$ cat src/rtl/shift_pkg.sv
// Shared types and constants for the shift issue buffer.
// Holds the RV32I opcode/funct constants used by the decoder and the
// decoded request record stored in the issue buffer.
package shift_pkg;

  localparam logic [6:0] OPC_OP     = 7'b0110011;
  localparam logic [6:0] OPC_OP_IMM = 7'b0010011;

  localparam logic [2:0] F3_SLL     = 3'b001;
  localparam logic [2:0] F3_SR      = 3'b101;

  localparam logic [6:0] F7_ZERO    = 7'b0000000;
  localparam logic [6:0] F7_SRA     = 7'b0100000;

  typedef struct packed {
    logic [31:0] data;
    logic [4:0]  sa;
    logic        right;
    logic        arith;
    logic [4:0]  rd;
    logic        illegal;
  } shift_req_t;

endpackage

$ cat src/rtl/shift_decode.sv
// Combinational RV32I shift decoder.
// Ports:
//   instr    in  32  instruction word
//   rs1_val  in  32  source-1 value (always the data to shift)
//   rs2_val  in  32  source-2 value (shift amount source for OP)
//   req      out     decoded request; illegal words decode to a benign
//                    left shift by 0 with the illegal flag set
module shift_decode
  import shift_pkg::*;
(
  input  logic [31:0] instr,
  input  logic [31:0] rs1_val,
  input  logic [31:0] rs2_val,
  output shift_req_t  req
);

  logic [6:0] opcode;
  logic [2:0] funct3;
  logic [6:0] funct7;
  logic       is_op;
  logic       is_op_imm;
  logic       f3_ok;
  logic       f7_ok;
  logic       legal;

  assign opcode    = instr[6:0];
  assign funct3    = instr[14:12];
  assign funct7    = instr[31:25];
  assign is_op     = (opcode == OPC_OP);
  assign is_op_imm = (opcode == OPC_OP_IMM);
  assign f3_ok     = (funct3 == F3_SLL) || (funct3 == F3_SR);
  // The SRA/SRAI encoding is only meaningful for right shifts.
  assign f7_ok     = (funct7 == F7_ZERO) ||
                     ((funct7 == F7_SRA) && (funct3 == F3_SR));
  assign legal     = (is_op || is_op_imm) && f3_ok && f7_ok;

  always_comb begin
    req         = '0;
    req.data    = rs1_val;
    req.rd      = instr[11:7];
    req.illegal = ~legal;
    if (legal) begin
      req.sa    = is_op ? rs2_val[4:0] : instr[24:20];
      req.right = (funct3 == F3_SR);
      req.arith = (funct3 == F3_SR) && instr[30];
    end
  end

endmodule

$ cat src/rtl/shift_issue.sv
// Issue buffer for decoded shift requests.
// Decodes each accepted instruction and queues it in a DEPTH-entry FIFO
// feeding the shifter stage. Outputs come from storage only, so an entry
// is visible no earlier than the cycle after it was accepted.
// Ports:
//   clk, rst_n            clock, async active-low reset
//   flush                 synchronous discard of all entries (wins over push/pop)
//   in_valid/in_ready     request handshake; in_ready is registered
//   instr/rs1_val/rs2_val instruction and operands
//   out_valid/out_ready   head handshake toward the shifter
//   out_*                 head entry fields, zero whenever out_valid=0
module shift_issue
  import shift_pkg::*;
#(
  parameter int DEPTH = 2
) (
  input  logic        clk,
  input  logic        rst_n,
  input  logic        flush,
  input  logic        in_valid,
  output logic        in_ready,
  input  logic [31:0] instr,
  input  logic [31:0] rs1_val,
  input  logic [31:0] rs2_val,
  output logic        out_valid,
  input  logic        out_ready,
  output logic [31:0] out_data,
  output logic [4:0]  out_sa,
  output logic        out_right,
  output logic        out_arith,
  output logic [4:0]  out_rd,
  output logic        out_illegal
);

  localparam int AW = (DEPTH > 1) ? $clog2(DEPTH) : 1;
  localparam int CW = AW + 1;
  localparam logic [CW-1:0] DEPTH_C = CW'(DEPTH);

  shift_req_t      dec_req;
  shift_req_t      mem [DEPTH];
  shift_req_t      head;
  logic [AW-1:0]   wr_ptr;
  logic [AW-1:0]   rd_ptr;
  logic [CW-1:0]   count;
  logic [CW-1:0]   count_nxt;
  logic            push;
  logic            pop;

  shift_decode u_decode (
    .instr   (instr),
    .rs1_val (rs1_val),
    .rs2_val (rs2_val),
    .req     (dec_req)
  );

  assign push      = in_valid && in_ready && !flush;
  assign pop       = out_valid && out_ready && !flush;
  assign out_valid = (count != '0);

  always_comb begin
    count_nxt = count;
    if (flush) begin
      count_nxt = '0;
    end else begin
      case ({push, pop})
        2'b10:   count_nxt = count + 1'b1;
        2'b01:   count_nxt = count - 1'b1;
        default: count_nxt = count;
      endcase
    end
  end

  // in_ready tracks the next count so it is a pure flop output; a pop
  // while full therefore frees a slot only from the following cycle.
  always_ff @(posedge clk or negedge rst_n) begin
    if (!rst_n) begin
      count    <= '0;
      wr_ptr   <= '0;
      rd_ptr   <= '0;
      in_ready <= 1'b0;
    end else begin
      count    <= count_nxt;
      in_ready <= (count_nxt < DEPTH_C);
      if (flush) begin
        wr_ptr <= '0;
        rd_ptr <= '0;
      end else begin
        if (push) wr_ptr <= wr_ptr + 1'b1;
        if (pop)  rd_ptr <= rd_ptr + 1'b1;
      end
    end
  end

  // Payload storage needs no reset: it is only observed through out_valid.
  always_ff @(posedge clk) begin
    if (push) mem[wr_ptr] <= dec_req;
  end

  // Gating on out_valid (count, async reset) zeroes the outputs
  // immediately on reset and whenever the buffer is empty.
  assign head = out_valid ? mem[rd_ptr] : '0;

  assign out_data    = head.data;
  assign out_sa      = head.sa;
  assign out_right   = head.right;
  assign out_arith   = head.arith;
  assign out_rd      = head.rd;
  assign out_illegal = head.illegal;

endmodule

$ cat config.mk
export PLATFORM = ihp-sg13g2
export DESIGN_NAME = shift_issue
export DESIGN_NICKNAME = d
export VERILOG_FILES = /design/src/rtl/shift_pkg.sv /design/src/rtl/shift_decode.sv /design/src/rtl/shift_issue.sv
export SDC_FILE = /design/constraint.sdc
export NUM_CORES = 1
export LEC_CHECK = 0
export BUFFER_PORTS_ARGS = -buffer_cell sg13g2_buf_2
export CORE_MARGIN = 25
export CORE_UTILIZATION = 37
export DETAILED_ROUTE_END_ITERATION = 7
export GPL_TIMING_DRIVEN = 0
export PLACE_DENSITY_LB_ADDON = 0.1
export SETUP_SLACK_MARGIN = 0.4
export SLEW_MARGIN = 20
export SYNTH_ARGS = -nofsm -noshare
export SYNTH_HDL_FRONTEND = slang
export SYNTH_SLANG_ARGS = --single-unit
export TNS_END_PERCENT = 5
$ cat constraint.sdc
create_clock -name clk -period 1.3 [get_ports clk]
set_input_delay 0.13 -clock clk [delete_from_list [all_inputs] [get_ports clk]]
set_output_delay 0.13 -clock clk [all_outputs]
set_load 0.005 [all_outputs]
==> summary.md, run 1 <==
| Metric | Value |
|---|---|
| Kind of critical path | `register to register` |
| Crit-path max FO | `8` |
| Vias | `3,393` |
| Largest net degree at the start of global routing | `17` |
| Tap cell count | `0` |
| Critical Path RT | `1.47 ns` |
| Compound-Gate Fraction of Synth Area | `7.33%` |
| I/O pin count | `148` |
| Clk Latency, worst-skew pair | `0.29 ns` |
| Cell area power density | `about 750 mW/mm^2` |
| Synth Cell Area | `0.00834 sq mm` |
| DIE AREA | `0.0401 sq mm` |
| Fraction of the mapped netlist area in simple logic gates | `14.5%` |
| Slew Viols, Final | `0` |
| CTS tree | `built` |
| Sequential power share | `between 50% and 60%` |
| Startpoint Class | `register` |
| Post-Synthesis Cells | `411` |
| Endpoints failing hold | `0` |
| Placed cells | `639` |
| Synth unique cells | `30` |
| Vias per cell | `5.05` |
| First-pass GRT wire length | `27,700 um` |
| Initial antenna violation count | `0` |
| Top_reg_cell synth | `dfrbpq_1` |
| Fin util | `54.1%` |
| Num rows | `39` |
| Routed Antenna Nets | `0` |
| CP arrival | `between 1 and 1.5 ns` |
| Share of cells above drive strength 1 | `between 30% and 40%` |
| Tot Pwr | `8.96 mW` |
| Detailed-placement wirelength estimate | `between 10,000 and 15,000 um` |
| Worst Hold Class | `input pin to register` |
| Final worst-path cycle share | `between 90% and 100%` |
| Most frequent cells in the layout | `buf_2 (123), dfrbpq_1 (92), tiehi (90)` |
| Die X | `200 um` |
| Max-fanout violation count | `1` |
| Initial Utilization | `a little under two fifths` |
| Pleak | `730 nW` |
| DRC viols | `0` |
| Xor/xnor share of the synthesized area | `0.522%` |
| Status | `complete, but fails checks` |
| Slew of the pin with the lowest slew margin | `0.352 ns` |
| Mux cell area share after synthesis | `between 15 and 20%` |
| GPL Wtd Cong | `0.552` |
| Routed wire length | `roughly 18,000 um` |
| # hold bufs at CTS | `0` |
| Minimum clock period | `1.19 ns` |
| Syn-to-layout area delta | `42.9%` |
| All-Layer GR Usage | `6.24%` |
| Clk buf depth | `2` |
| Most common cell after layout, fill and taps aside | `buf_2` |
| Internal Pwr Total | `7.41 mW` |
| Worst VDD drop | `18,300 uV` |
| Switch Pwr | `approximately 1.5 mW` |
| Clock root buffer | `buf_8` |
| Crit end category | `register` |
| Slew headroom | `86.0%` |
| Max_cap viols | `0` |
| Logic gate share of total power | `14.3%` |
| GRT overflow | `0` |
| Vias in the first global route | `roughly 4k` |
| Final setup viols | `0` |
| Non-filler cells, final | `672` |
| RSZ-0062 raised after global routing | `yes` |
| Switch share | `17.2%` |
| CORE AREA | `0.0220 sq mm` |
| Fmax achieved | `approximately 840 MHz` |
| CTS Sinks | `95` |
| Seq cells post-synth | `95` |
| DRT Pass-1 Iters | `4` |
| Clock power share | `30.1%` |
| H-tree lvl count | `4` |
| DR iter-0 viols | `84` |
| Routed len/inst | `approximately 27 um` |
| Seq/Total Area, Yosys | `a little under three fifths` |
| YS warnings | `1` |
| Setup Skew | `0.00527 ns` |
| ANT cells | `0` |
| Main combinational cell family by area after synthesis | `multiplexers` |
| Reg clk slew, reported paths | `0.03 ns` |
| Failing checks | `fanout limit` |
| Number of CTS-inserted buffers | `17` |
| Height of the die | `200 um` |
| Syn Area/Cell | `20.3 sq um` |
| IO buf count | `114` |
| Final net count | `774` |
-- area by class of cell --
class	instances	area, sq um
buffer	28	591
clock buffer	17	749
clock inverter	1	5.44
fill	1198	10100
inverter	7	38.1
multi-input combinational	280	3430
sequential	95	4660
tie	90	653
timing repair buffer	154	1790
-- power groups by stage --
stage / Sequential, mW / Combinational, mW / Clock [mW]
2_1_floorplan: 4.93 / 0.688 / 0
3_3_place_gp: 4.98 / 1.00 / 0
3_5_place_dp: 5.01 / 1.05 / 0
4_1_cts: 4.97 / 1.26 / 2.75
5_1_grt: 5.02 / 1.41 / 2.85
6_report: 4.97 / 1.28 / 2.70
-- sequential cells by signal, indices dropped and copies added (netlist names) --
register / flops
count: 2
in_ready: 1
mem: 90
rd_ptr: 1
wr_ptr: 1
-- metal layers --
layer / track usage, % / vias up / wire length, um
Metal1: - / 1898 / -
Metal2: 14.8 / 1487 / 10100
Metal3: 10.6 / 8 / 8330
Metal4: 0 / 0 / 42
Metal5: 0 / - / 0
-- cells in the mapped netlist (4+ instances only) --
cell      count  area (sq um)
buf_8         6           142
mux2_1       75          1360
a21o_1       11           140
nor2b_1       5          45.4
a21oi_1      48           435
nor2_1        7          50.8
o21ai_1       4          36.3
nand2_1      53           385
inv_1         7          38.1
buf_1        18           131
mux2_2        5          99.8
dfrbpq_1     95          4650
nand2b_1     47           426
and2_1        5          45.4
-- path summary, 6_finish.rpt --
path | from | end | slack (ns) | cells after the start
worst max-delay path | in_ready$_DFF_PN0_ | mem[1][31]$_DFFE_PP_ | 0.11 | 7
min in group asynchronous | rst_n | rd_ptr$_DFFE_PN0P_ | 0.06 | 1
worst max register to register | in_ready$_DFF_PN0_ | mem[1][31]$_DFFE_PP_ | 0.11 | 7
max in group asynchronous | rst_n | wr_ptr$_DFFE_PN0P_ | 1.22 | 1
worst min-delay path | flush | count[0]$_DFFE_PN0P_ | 0.03 | 2
worst min register to register | mem[0][7]$_DFFE_PP_ | mem[0][7]$_DFFE_PP_ | 0.29 | 2
-- through the flow --
| step | setup TNS [ns] | instance area, sq um | worst slack (ns) | hold slack (ns) |
|---|---|---|---|---|
| floorplan | 0 | 8990 | 0.341 | 0.227 |
| global placement | 0 | 10000 | 0.151 | 0.273 |
| detailed placement | -11.46 | 10200 | -0.420 | 0.281 |
| CTS | 0 | 11800 | 0.0892 | 0.0132 |
| global route | 0 | 11900 | 0.0284 | 0.0132 |
| finish | 0 | 11900 | 0.107 | 0.0332 |
-- critical path, stage by stage (launching register included) --
cell      delay (ns)
dfrbpq_1        0.19
nand2_2         0.09
nor3_2          0.14
buf_8           0.12
buf_4           0.13
buf_8           0.09
buf_4           0.13
mux2_1          0.18
-- cell families after synthesis --
family / count (synthesis)
flops: 95
mux: 80
other cells: 1
compound gates: 63
xor+xnor: 3
buf+inv: 35
simple gates: 134
-- repair_timing --
item                       4_1_cts  5_1_grt
setup buffers                   14        1
pin swaps                       11        5
gates resized for setup        108       18
setup endpoints to repair      137      138
No activity file was read; power rests on OpenSTA's default activity.
==> run 2: changes to the inputs <==
- BUFFER_PORTS_ARGS: -buffer_cell sg13g2_buf_2 -> -buffer_cell sg13g2_buf_4
- CAP_MARGIN: not set -> 20
- SYNTH_HIERARCHICAL: not set -> 1
==> summary.md, run 2 <==
| Metric | Value |
|---|---|
| Status | `complete, but fails checks` |
| Failing checks | `fanout limit` |
| Vias in the first global route | `3,746` |
| Switch Pwr | `1.57 mW` |
| Final net count | `768` |
| Largest net degree at the start of global routing | `17` |
| Worst stage delay on the critical path | `~0.18 ns` |
| YS warnings | `4` |
| Top Registers | `mem x90, count x2` |
| Die X | `204 um` |
| Area leader, netlist | `dfrbpq_1` |
| Switch share | `17.1%` |
| Sequential power share | `53.9%` |
| Routed wire length | `18,800 um` |
| Mux cell area share after synthesis | `20.0%` |
| Cell area power density | `691 mW/mm^2` |
| Most frequent cells in the layout | `dfrbpq_1 (91), tiehi (90), mux2_1 (86)` |
| Worst Hold Class | `input pin to register` |
| Xor/xnor share of the synthesized area | `less than 1%` |
| Cell with the most instances after synthesis | `dfrbpq_1` |
| First-pass GRT wire length | `27,700 um` |
| DP Worst Slack | `-0.448 ns` |
| DRC viols | `0` |
| H-tree lvl count | `4` |
| Slew Viols, Final | `0` |
| RSZ-0062 raised after global routing | `yes` |
| Fillcell total | `~1.2k` |
| Pleak | `767 nW` |
| Seq/Total Area, Yosys | `52.9%` |
| DIE AREA | `0.0417 sq mm` |
| Main combinational cell family by area after synthesis | `multiplexers` |
| Vias per cell | `5.10` |
| DR iter-0 viols | `96` |
| Tot Pwr | `9.20 mW` |
| Worst path bufs/invs | `5` |
| Seq cells post-synth | `between 90 and 100` |
| CTS tree | `built` |
| Endpoints failing hold | `0` |
| Fraction of the mapped netlist area in simple logic gates | `12.2%` |
| Largest reg by FF count | `mem` |
| Clk buf depth | `2` |
| Top_reg_cell synth | `dfrbpq_1` |
| ANT cells | `0` |
| All-Layer GR Usage | `6.10%` |
| Internal Pwr Total | `7.62 mW` |
| Minimum clock period | `1.22 ns` |
| Setup Skew | `0.0115 ns` |
| Logic gate share of total power | `around 17%` |
| Routed Antenna Nets | `0` |
| Final worst-path cycle share | `between 90% and 100%` |
| DRT Pass-1 Iters | `4` |
| Fmax achieved | `822 MHz` |
| Syn Area/Cell | `20.3 sq um` |
| Number of CTS-inserted buffers | `17` |
| Clock root buffer | `buf_8` |
| Share of cells above drive strength 1 | `between 30 and 40%` |
| Initial Utilization | `37.9%` |
| Routed len/inst | `28.3 um` |
| Slew of the pin with the lowest slew margin | `0.214 ns` |
| Max reg flops | `90` |
| Synth unique cells | `27` |
| Yosys top cell area share | `52.9%` |
| GPL Wtd Cong | `0.549` |
| CTS Sinks | `95` |
| Synth Cell Area | `a little under 0.009 sq mm` |
| Critical path's top delay family | `buffers and inverters` |
| Leading post-synthesis cells by cell area | `dfrbpq_1 (53%), mux2_1 (18%), a21oi_1 (4.9%)` |
| Detailed-placement wirelength estimate | `14,500 um` |
| Crit end category | `output port` |
| Syn-to-layout area delta | `51.5%` |
| Crit-path max FO | `8` |
| Clk Latency, worst-skew pair | `0.30 ns` |
| Clock power share | `29.4%` |
| Critical Path RT | `1.17 ns` |
| Compound-Gate Fraction of Synth Area | `4.95%` |
| GRT overflow | `0` |
| Final setup viols | `0` |
| Vias | `around 3.4k` |
| Num rows | `40` |
| Slowest cell on crit path | `dfrbpq_2` |
| Most used cell, CP | `buf_8` |
| IO buf count | `between 70 and 80` |
| Final setup margin | `0.0830 ns` |
| CP arrival | `1.09 ns` |
| Max_cap viols | `0` |
| List of most frequent post-synthesis cells | `dfrbpq_1 (95), mux2_1 (86), buf_1 (50)` |
| Post-Synthesis Cells | `433` |
| Most common cell after layout, fill and taps aside | `dfrbpq_1` |
| Kind of critical path | `register to output port` |
| Startpoint Class | `register` |
| Initial antenna violation count | `0` |
| Worst path cell trace | `buf_8 > buf_16 > buf_8 > buf_8 > nand2b_1 > a21oi_2 > buf_8` |
| Height of the die | `around 200 um` |
| Max-fanout violation count | `1` |
| Tap cell count | `0` |
| I/O pin count | `roughly 150` |
| Reg clk slew, reported paths | `approximately 0.030 ns` |
| Worst VDD drop | `6320 uV` |
| CORE AREA | `0.0232 sq mm` |
| Slew headroom | `91.5%` |
## run 2: layout make-up
class | instances | area (sq um) | share of cell area (%)
inverters | 6 | 32.7 | 0.245
clock buffers | 17 | 749 | 5.63
tie cells | 90 | 653 | 4.91
plain buffers | 63 | 1050 | 7.90
repair buffers | 126 | 2660 | 20.0
flip-flops and latches | 95 | 4660 | 35.0
multi-input cells | 268 | 3500 | 26.3
clock inverters | 1 | 5.44 | 0.0409
## run 2: power groups by stage
stage	registers (mW)	clock network, mW	logic [mW]
global route	5.01	2.87	1.66
detailed placement	4.99	0	1.14
finish	4.96	2.70	1.53
floorplan	4.92	0	0.753
CTS	4.96	2.77	1.39
global placement	4.97	0	1.09
## run 2: final timing paths
path                       slack [ns]                 start                    to  depth (start not counted)
hold reg to reg                  0.32  mem[1][17]$_DFFE_PP_  mem[1][17]$_DFFE_PP_                          1
setup / recovery                 0.08    rd_ptr$_DFFE_PN0P_          out_data[24]                          7
min in group asynchronous        0.40                 rst_n  count[0]$_DFFE_PN0P_                          2
hold / removal                   0.03            rs1_val[6]  mem[1][19]$_DFFE_PP_                          2
max in group asynchronous        0.88                 rst_n    in_ready$_DFF_PN0_                          2
setup reg to reg                 0.21    in_ready$_DFF_PN0_  mem[0][36]$_DFFE_PP_                          8
## run 2: worst register-to-register path: cells and delay by family (launching register included)
kind | cells | stage delay, ns
AND/OR/NAND/NOR | 2 | 0.18
buffers and inverters | 5 | 0.43
flip-flops | 1 | 0.19
multiplexers | 1 | 0.16
## run 2: cells by family (layout without fill, tap and decap cells)
| family | count (synthesis) | in the layout |
|---|---|---|
| simple gates | 122 | 122 |
| buf+inv | 69 | 213 |
| flops | 95 | 95 |
| xor+xnor | 2 | 2 |
| mux | 96 | 96 |
| compound gates | 48 | 48 |
| other cells | 1 | 90 |
## run 2: stage by stage
| step | setup TNS [ns] | cells | instance area, sq um | hold WS, ns | util (%) |
|---|---|---|---|---|---|
| detailed placement | -28.64 | 625 | 10800 | 0.291 | 46.4 |
| global placement | 0 | 600 | 10600 | 0.290 | 45.6 |
| floorplan | 0 | 522 | 9450 | 0.186 | - |
| CTS | 0 | 657 | 12500 | 0.00859 | 53.9 |
| finish | 0 | 666 | 13300 | 0.0308 | 57.3 |
| global route | -0.0849 | 666 | 13300 | 0.00154 | 57.3 |
## run 2: what timing repair did
item	4_1_cts	5_1_grt
pin swaps	9	32
setup buffers	13	1
endpoints found under the setup margin	134	135
cloned	0	0
hold endpoints to repair	3	17
hold buffers	1	8
gates resized for setup	131	63
## run 2: metal layers
layer / global-route usage (%) / up-vias / routed length, um
Metal2: 15.5 / 1498 / 10600
Metal3: 9.47 / 16 / 8090
Metal1: - / 1885 / -
Metal5: 0 / - / 0
Metal4: 0.105 / 0 / 99
